## src/rtl/vga_timing_gen.sv

```systemverilog
// VGA raster timing: col/row counters with registered sync, data-enable, frame and step pulses.
// Define VGA_STEP_DIV_EN to add the step_div input and an 8-bit frame divider for step.
module vga_timing_gen #(
  parameter int unsigned H_ACTIVE = 640,
  parameter int unsigned H_FP     = 16,
  parameter int unsigned H_SYNC   = 96,
  parameter int unsigned H_BP     = 48,
  parameter int unsigned V_ACTIVE = 480,
  parameter int unsigned V_FP     = 10,
  parameter int unsigned V_SYNC   = 2,
  parameter int unsigned V_BP     = 33
) (
  input  logic       CLK,
  input  logic       RST,
`ifdef VGA_STEP_DIV_EN
  input  logic [7:0] step_div,
`endif
  output logic [9:0] col,
  output logic [9:0] row,
  output logic       hsync,
  output logic       vsync,
  output logic       de,
  output logic       frame_tick,
  output logic       step
);

  localparam int unsigned H_TOTAL = H_ACTIVE + H_FP + H_SYNC + H_BP;
  localparam int unsigned V_TOTAL = V_ACTIVE + V_FP + V_SYNC + V_BP;

  localparam logic [9:0] HLast    = 10'(H_TOTAL - 1);
  localparam logic [9:0] VLast    = 10'(V_TOTAL - 1);
  localparam logic [9:0] HAct     = 10'(H_ACTIVE);
  localparam logic [9:0] VAct     = 10'(V_ACTIVE);
  localparam logic [9:0] HsStart  = 10'(H_ACTIVE + H_FP);
  localparam logic [9:0] HsEnd    = 10'(H_ACTIVE + H_FP + H_SYNC);
  localparam logic [9:0] VsStart  = 10'(V_ACTIVE + V_FP);
  localparam logic [9:0] VsEnd    = 10'(V_ACTIVE + V_FP + V_SYNC);

  logic [9:0] col_q, col_d;
  logic [9:0] row_q, row_d;
  logic       hsync_q, hsync_d;
  logic       vsync_q, vsync_d;
  logic       de_q, de_d;
  logic       ft_q, ft_d;
  logic       step_q, step_d;

  // Decoded outputs are derived from the next position so they land with it.
  always_comb begin
    col_d = col_q + 10'd1;
    row_d = row_q;
    if (col_q == HLast) begin
      col_d = 10'd0;
      if (row_q == VLast) begin
        row_d = 10'd0;
      end else begin
        row_d = row_q + 10'd1;
      end
    end
    hsync_d = !((col_d >= HsStart) && (col_d < HsEnd));
    vsync_d = !((row_d >= VsStart) && (row_d < VsEnd));
    de_d    = (col_d < HAct) && (row_d < VAct);
    ft_d    = (col_d == 10'd0) && (row_d == VAct);
  end

`ifdef VGA_STEP_DIV_EN
  logic [7:0] div_cnt_q, div_cnt_d;

  // >= rather than == so lowering step_div below the count fires on the next tick.
  always_comb begin
    div_cnt_d = div_cnt_q;
    step_d    = 1'b0;
    if (ft_d) begin
      if (div_cnt_q >= step_div) begin
        step_d    = 1'b1;
        div_cnt_d = 8'd0;
      end else begin
        div_cnt_d = div_cnt_q + 8'd1;
      end
    end
  end

  always_ff @(posedge CLK) begin
    if (!RST) begin
      div_cnt_q <= 8'd0;
    end else begin
      div_cnt_q <= div_cnt_d;
    end
  end
`else
  always_comb begin
    step_d = ft_d;
  end
`endif

  always_ff @(posedge CLK) begin
    if (!RST) begin
      col_q   <= 10'd0;
      row_q   <= 10'd0;
      hsync_q <= 1'b1;
      vsync_q <= 1'b1;
      de_q    <= 1'b1;
      ft_q    <= 1'b0;
      step_q  <= 1'b0;
    end else begin
      col_q   <= col_d;
      row_q   <= row_d;
      hsync_q <= hsync_d;
      vsync_q <= vsync_d;
      de_q    <= de_d;
      ft_q    <= ft_d;
      step_q  <= step_d;
    end
  end

  assign col        = col_q;
  assign row        = row_q;
  assign hsync      = hsync_q;
  assign vsync      = vsync_q;
  assign de         = de_q;
  assign frame_tick = ft_q;
  assign step       = step_q;

endmodule

```

## config.mk

```make
export PLATFORM = ihp-sg13g2
export DESIGN_NAME = vga_timing_gen
export DESIGN_NICKNAME = d
export VERILOG_FILES = /design/src/rtl/vga_timing_gen.sv
export SDC_FILE = /design/constraint.sdc
export NUM_CORES = 1
export LEC_CHECK = 0
export BUFFER_PORTS_ARGS = -buffer_cell sg13g2_buf_2
export CORE_MARGIN = 18
export CORE_UTILIZATION = 40
export CTS_BUF_LIST = sg13g2_buf_8
export CTS_CLUSTER_SIZE = 8
export DETAILED_ROUTE_END_ITERATION = 16
export GPL_TIMING_DRIVEN = 0
export PLACE_DENSITY_LB_ADDON = 0.05
export SLEW_MARGIN = 20
export SYNTH_ARGS = -nofsm -noshare
export SYNTH_HDL_FRONTEND = slang
export SYNTH_SLANG_ARGS = --single-unit
```

## constraint.sdc

```tcl
create_clock -name CLK -period 1.6 [get_ports CLK]
set_input_delay 0 -clock CLK [delete_from_list [all_inputs] [get_ports CLK]]
set_output_delay 0 -clock CLK [all_outputs]
set_load 0.005 [all_outputs]
```

==> results of run 1 <==
-- cells by family (layout without fill, tap and decap cells) --
group | after synthesis | count (layout) | synth area share, %
simple gates | 80 | 80 | 30.3
other cells | 1 | 24 | 0.287
flops | 24 | 24 | 46.4
mux | 2 | 2 | 1.43
xor+xnor | 14 | 14 | 8.02
buf+inv | 14 | 53 | 6.73
compound gates | 18 | 18 | 6.81
-- through the flow --
step	hold WS (ps)	utilization, %	TNS, ps	instances	power (mW)
CTS	17.4	51.7	0	213	1.22
floorplan	86.5	-	0	176	0.834
detailed placement	171	49.8	0	208	0.846
finish	21.4	52.2	0	215	1.21
global route	21.6	52.2	-8.24	215	1.25
global placement	177	49.0	0	202	0.844
-- cells in the final DEF, fill, tap and decap left out, drive strengths merged, types with 3 or more instances in the layout --
cell type and count:
xor2 7, tiehi 24, nand2 10, buf 48, nand4 6, xnor2 7, a21oi 11, nor2b 3
nor3 6, o21ai 5, nor4 5, nor2 28, nand3 9, dfrbpq 24, and4 3, and2 4
inv 5
-- power breakdown --
part	total (mW)	internal (mW)	switching, mW
clock	0.372	0.230	0.141
sequential	0.814	0.809	0.00488
combinational	0.0255	0.00898	0.0165
total	1.21	1.05	0.162
-- metal layers --
layer / part of all wire (%) / global-route usage, % / vias up
Metal4: 2.1 / 0 / 4
Metal2: 53 / 11.9 / 519
Metal3: 45 / 7.96 / 29
Metal1: - / - / 650
Metal5: 0.022 / 0 / -
-- state kept, by name, summed over array words and instances, names as in the netlist --
name / cells
row: 10
hsync: 1
step: 1
vsync: 1
de: 1
col: 10
-- layout make-up --
| type | count | share of cell area, % |
|---|---|---|
| plain buffers | 9 | 4.59 |
| flip-flops and latches | 24 | 37.6 |
| repair buffers | 34 | 9.47 |
| tie cells | 24 | 5.57 |
| clock buffers | 5 | 3.77 |
| multi-input cells | 114 | 38.1 |
| inverters | 5 | 0.871 |
-- worst max path at each step --
stage / start / endpoint / slack (ps)
floorplan: row[1]$_SDFF_PN0_ / step$_SDFF_PN0_ / 430
global placement: row[2]$_SDFF_PN0_ / de$_SDFF_PN1_ / 280
detailed placement: row[1]$_SDFF_PN0_ / de$_SDFF_PN1_ / 30
CTS: row[1]$_SDFF_PN0_ / de$_SDFF_PN1_ / 1
global route: row[1]$_SDFF_PN0_ / de$_SDFF_PN1_ / -6
finish: col[1]$_SDFF_PN0_ / row[3]$_SDFF_PN0_ / 110
-- worst reg2reg max path: stages (launching register included) --
cell and delay, ps:
dfrbpq_1 220, and4_2 260, nand2_2 80, buf_4 100
buf_1 160, nor4_1 150, a21oi_1 100, o21ai_1 170
and2_1 130
-- timing repair --
item / in CTS / in global routing
setup buffers: 0 / 2
setup endpoints to repair: 0 / 4
resized for setup: 0 / 1
==> out/results.ini, run 1 <==
[synth]
syn_inst = 153
postSynthAreaPerCell_um2 = 16.6
synth_top_area_share_pct = 46.4
yosysMostFrequentCell = nor2_1
synthTopCellsByCount = nor2_1, dfrbpq_1, a21oi_1
ys_seq_elements = 24
synth_warnings = 1
ys_seq_area_share_pct = 46.4
synth_top_area_cell = dfrbpq_1
yosys.cell_types.count = 33
synthFlopType = dfrbpq_1
netlist_area_um2 = 2530
ys_top_cells_by_area = dfrbpq_1, nor2_1, xnor2_1

[worst_setup_path]
r2r_start = col[1]$_SDFF_PN0_
slowest_delay_ps = 260
crit_path_top_delay_cell = and4_2
start_kind = flop
crit_chain = and4_2, nand2_2, buf_4, buf_1, nor4_1, a21oi_1, o21ai_1, and2_1
endpoint_kind = flop
crit_family = simple AND/OR/NAND/NOR gates
rrSetupSlack_ps = 110
path_max_fanout = 8
critical_path_buf_inv_count = 2
crit_cells = 8
reg2regPathDepth = 8
path_class = reg -> reg
r2r-end = row[3]$_SDFF_PN0_
worst-endpoint-arrival_ps = 1510
worstPathRequired_ps = 1630

[clock_network]
cts.clk_slew.worst_paths_ps = 30
cts_tree = built
cts_inserted_buffers = 5
h-tree-depth = 2
clk_path_buf_depth = 2
clock-root-buffer = buf_8
clk_latency_ps = 140
cts_hold_buf = 0
clock_sinks = 24

[timing]
period_needed_ps = 1490
slew_violations = 0
drv_fanout = 0
finalCritPeriodShare_pct = 92.9
tightest_slew_ps = 206
max_freq_mhz = 673
fin_skew_ps = 0.997
slew_headroom_pct = 91.8
postLayoutSetupSlackWorst_ps = 113
setup_violations = 0
finalHoldViolations = 0

[final_layout]
drive_gt1_share_pct = 21.9
design_area_um2 = 3120
fill_cells = 352
antennaDiodeCount = 0
ff_latch_area_um2 = 1180
multi_input_area_um2 = 1190
area_delta_synth_final_pct = 23.4
final_nets = 219

[power_and_ir_drop]
p_per_area_nw_per_um2 = 387
leakagePower_nw = 193
peakVddDrop_v = 0.00337

[floorplan]
die_x_um = 116
rows = 20
fp.coreArea_um2 = 5990
initial_utilization_pct = 42.3
tapCellCount = 0
ioPinCount = 27
die_h_um = 116
dieArea_um2 = 13400

[worst_hold_path]
hold_class = in -> reg
hold_path_end = row[3]$_SDFF_PN0_
whs_path_depth = 2
worst_hold_startpoint = RST

[job]
cap_violations = 0

[drt]
vias = 1202
wire_per_inst_um = 21.2
wl_metal4_um = 97
drt-total-wl_um = 4560
final_antenna_net_count = 0
metal2Wirelength_um = 2400
dr.pass1.iters = 4
drt_first_iter_violations = 62
drc_errors = 0
via_per_inst = 5.59
routed-wl-metal3_um = 2060

[grt]
grt_usage_pct = 4.84
overflow = 0
antenna_found_initial = 0
grt_pass1_vias = 1188
grt_pass1_wl_um = 7200
grt_max_degree = 9

[run_status]
outcome = finished clean

[placement]
numPortBuffers = 26
dpl_worst_slack_ps = 27.8
place_hpwl_um = 3560
placed_cell_area_um2 = 2980
gp_congestion = 0.474

Power figures use the tool's default switching activity.
==> run 2, diff against run 1 <==
clock period = 1.55 ns   (was 1.6 ns; I/O delays follow)
==> out/results.ini, run 2 (synthesis gave the netlist of run 1 again) <==
[run_status]
outcome = finished clean

[timing]
max_freq_mhz = 705
postLayoutSetupSlackWorst_ps = 131
drv_fanout = 0
fin_skew_ps = 0.884
rsz0062_at_grt = no
slew_violations = 0
setup_violations = 0
finalSetupTns_ps = 0
slew_headroom_pct = 91.8
finalCritPeriodShare_pct = 91.6
period_needed_ps = 1420
finalHoldViolations = 0
tightest_slew_ps = 206

[worst_setup_path]
endpoint_kind = flop
reg2regPathDepth = 9
worstPathRequired_ps = 1570
path_max_fanout = 8
start_kind = flop
path_class = reg -> reg
worst-endpoint-arrival_ps = 1440

[clock_network]
clk_path_buf_depth = 2
clock_sinks = 24
h-tree-depth = 2
cts_inserted_buffers = 5
cts_hold_buf = 0
cts_tree = built
cts.clk_slew.worst_paths_ps = 30
clk_latency_ps = 140
clock-root-buffer = buf_8

[grt]
grt_use_metal3_pct = 7.99
antenna_found_initial = 0
grt.metal2_usage_pct = 11.9
grt_pass1_wl_um = 7230
grt_usage_pct = 4.85
grt_pass1_vias = 1193
grt-busiest-layer = Metal2
grt_max_degree = 9
overflow = 0
gr-usage-metal4_pct = 0

[power_and_ir_drop]
leakagePower_nw = 192
peakVddDrop_v = 0.00348
p_per_area_nw_per_um2 = 397

[floorplan]
ioPinCount = 27
fp.coreArea_um2 = 5990
die_h_um = 116
dieArea_um2 = 13400
rows = 20
die_x_um = 116
initial_utilization_pct = 42.3
tapCellCount = 0

[final_layout]
mostFrequentLayoutCell = buf_2
final_nets = 221
antennaDiodeCount = 0
design_area_um2 = 3140
drive_gt1_share_pct = 22.6
area_delta_synth_final_pct = 24.1
fill_cells = 352
final_cell_mix = buf_2, nor2_1, dfrbpq_1, tiehi, a21oi_1
ff_latch_area_um2 = 1180
multi_input_area_um2 = 1190

[placement]
placed_cell_area_um2 = 2980
gp_congestion = 0.474
place_hpwl_um = 3560
numPortBuffers = 26
dpl_worst_slack_ps = -22.2

[drt]
wire_per_inst_um = 21.0
via_per_inst = 5.58
drt_first_iter_violations = 58
vias = 1210
drt-total-wl_um = 4550
dr.pass1.iters = 4
drc_errors = 0
final_antenna_net_count = 0

[worst_hold_path]
hold_class = in -> reg
whs_path_depth = 2

[job]
cap_violations = 0

-- run 2: cell type report --
type | count | area share (%)
buffer | 9 | 4.56
inverter | 5 | 0.866
clock buffer | 5 | 3.75
tie | 24 | 5.54
timing repair buffer | 36 | 9.99
multi-input combinational | 114 | 37.9
sequential | 24 | 37.4
-- run 2: worst paths after layout --
kind	start	to	slack, ps
max	row[0]$_SDFF_PN0_	row[8]$_SDFF_PN0_	130
min	RST	row[3]$_SDFF_PN0_	20
max reg2reg	row[0]$_SDFF_PN0_	row[8]$_SDFF_PN0_	130
min reg2reg	col[0]$_SDFF_PN0_	col[0]$_SDFF_PN0_	330
-- run 2: worst max-delay path, stage by stage (launching register included) --
cell,delay (ps)
dfrbpq_1,210
buf_8,90
buf_1,140
nand4_1,140
buf_2,130
buf_1,80
nor4_2,190
nand3_1,140
xor2_1,120
nor2_1,60
-- run 2: report_power, final --
part           switching (mW)  total (mW)  internal (mW)
sequential            0.00505       0.840          0.835
combinational          0.0170      0.0263        0.00927
clock                   0.145       0.382          0.238
-- run 2: metal layers --
layer,wire length (µm),part of all wire (%)
Metal5,0,0
Metal4,148,3.3
Metal3,2060,45
Metal2,2340,52
-- run 2: repair_timing --
action / in CTS / in global routing
setup buffers: 2 / 2
endpoints found under the hold margin: 0 / 0
gates resized for setup: 0 / 3
pin swaps: 1 / 1
endpoints found under the setup margin: 1 / 5
-- run 2: per-stage QoR --
step | util (%) | hold WS [ps] | instances | total power [mW]
4_1_cts | 52.0 | 17.4 | 215 | 1.26
5_1_grt | 52.5 | 21.6 | 217 | 1.29
3_5_place_dp | 49.8 | 171 | 208 | 0.873
2_1_floorplan | - | 86.5 | 176 | 0.861
6_report | 52.5 | 22.3 | 217 | 1.25
3_3_place_gp | 49.0 | 177 | 202 | 0.871
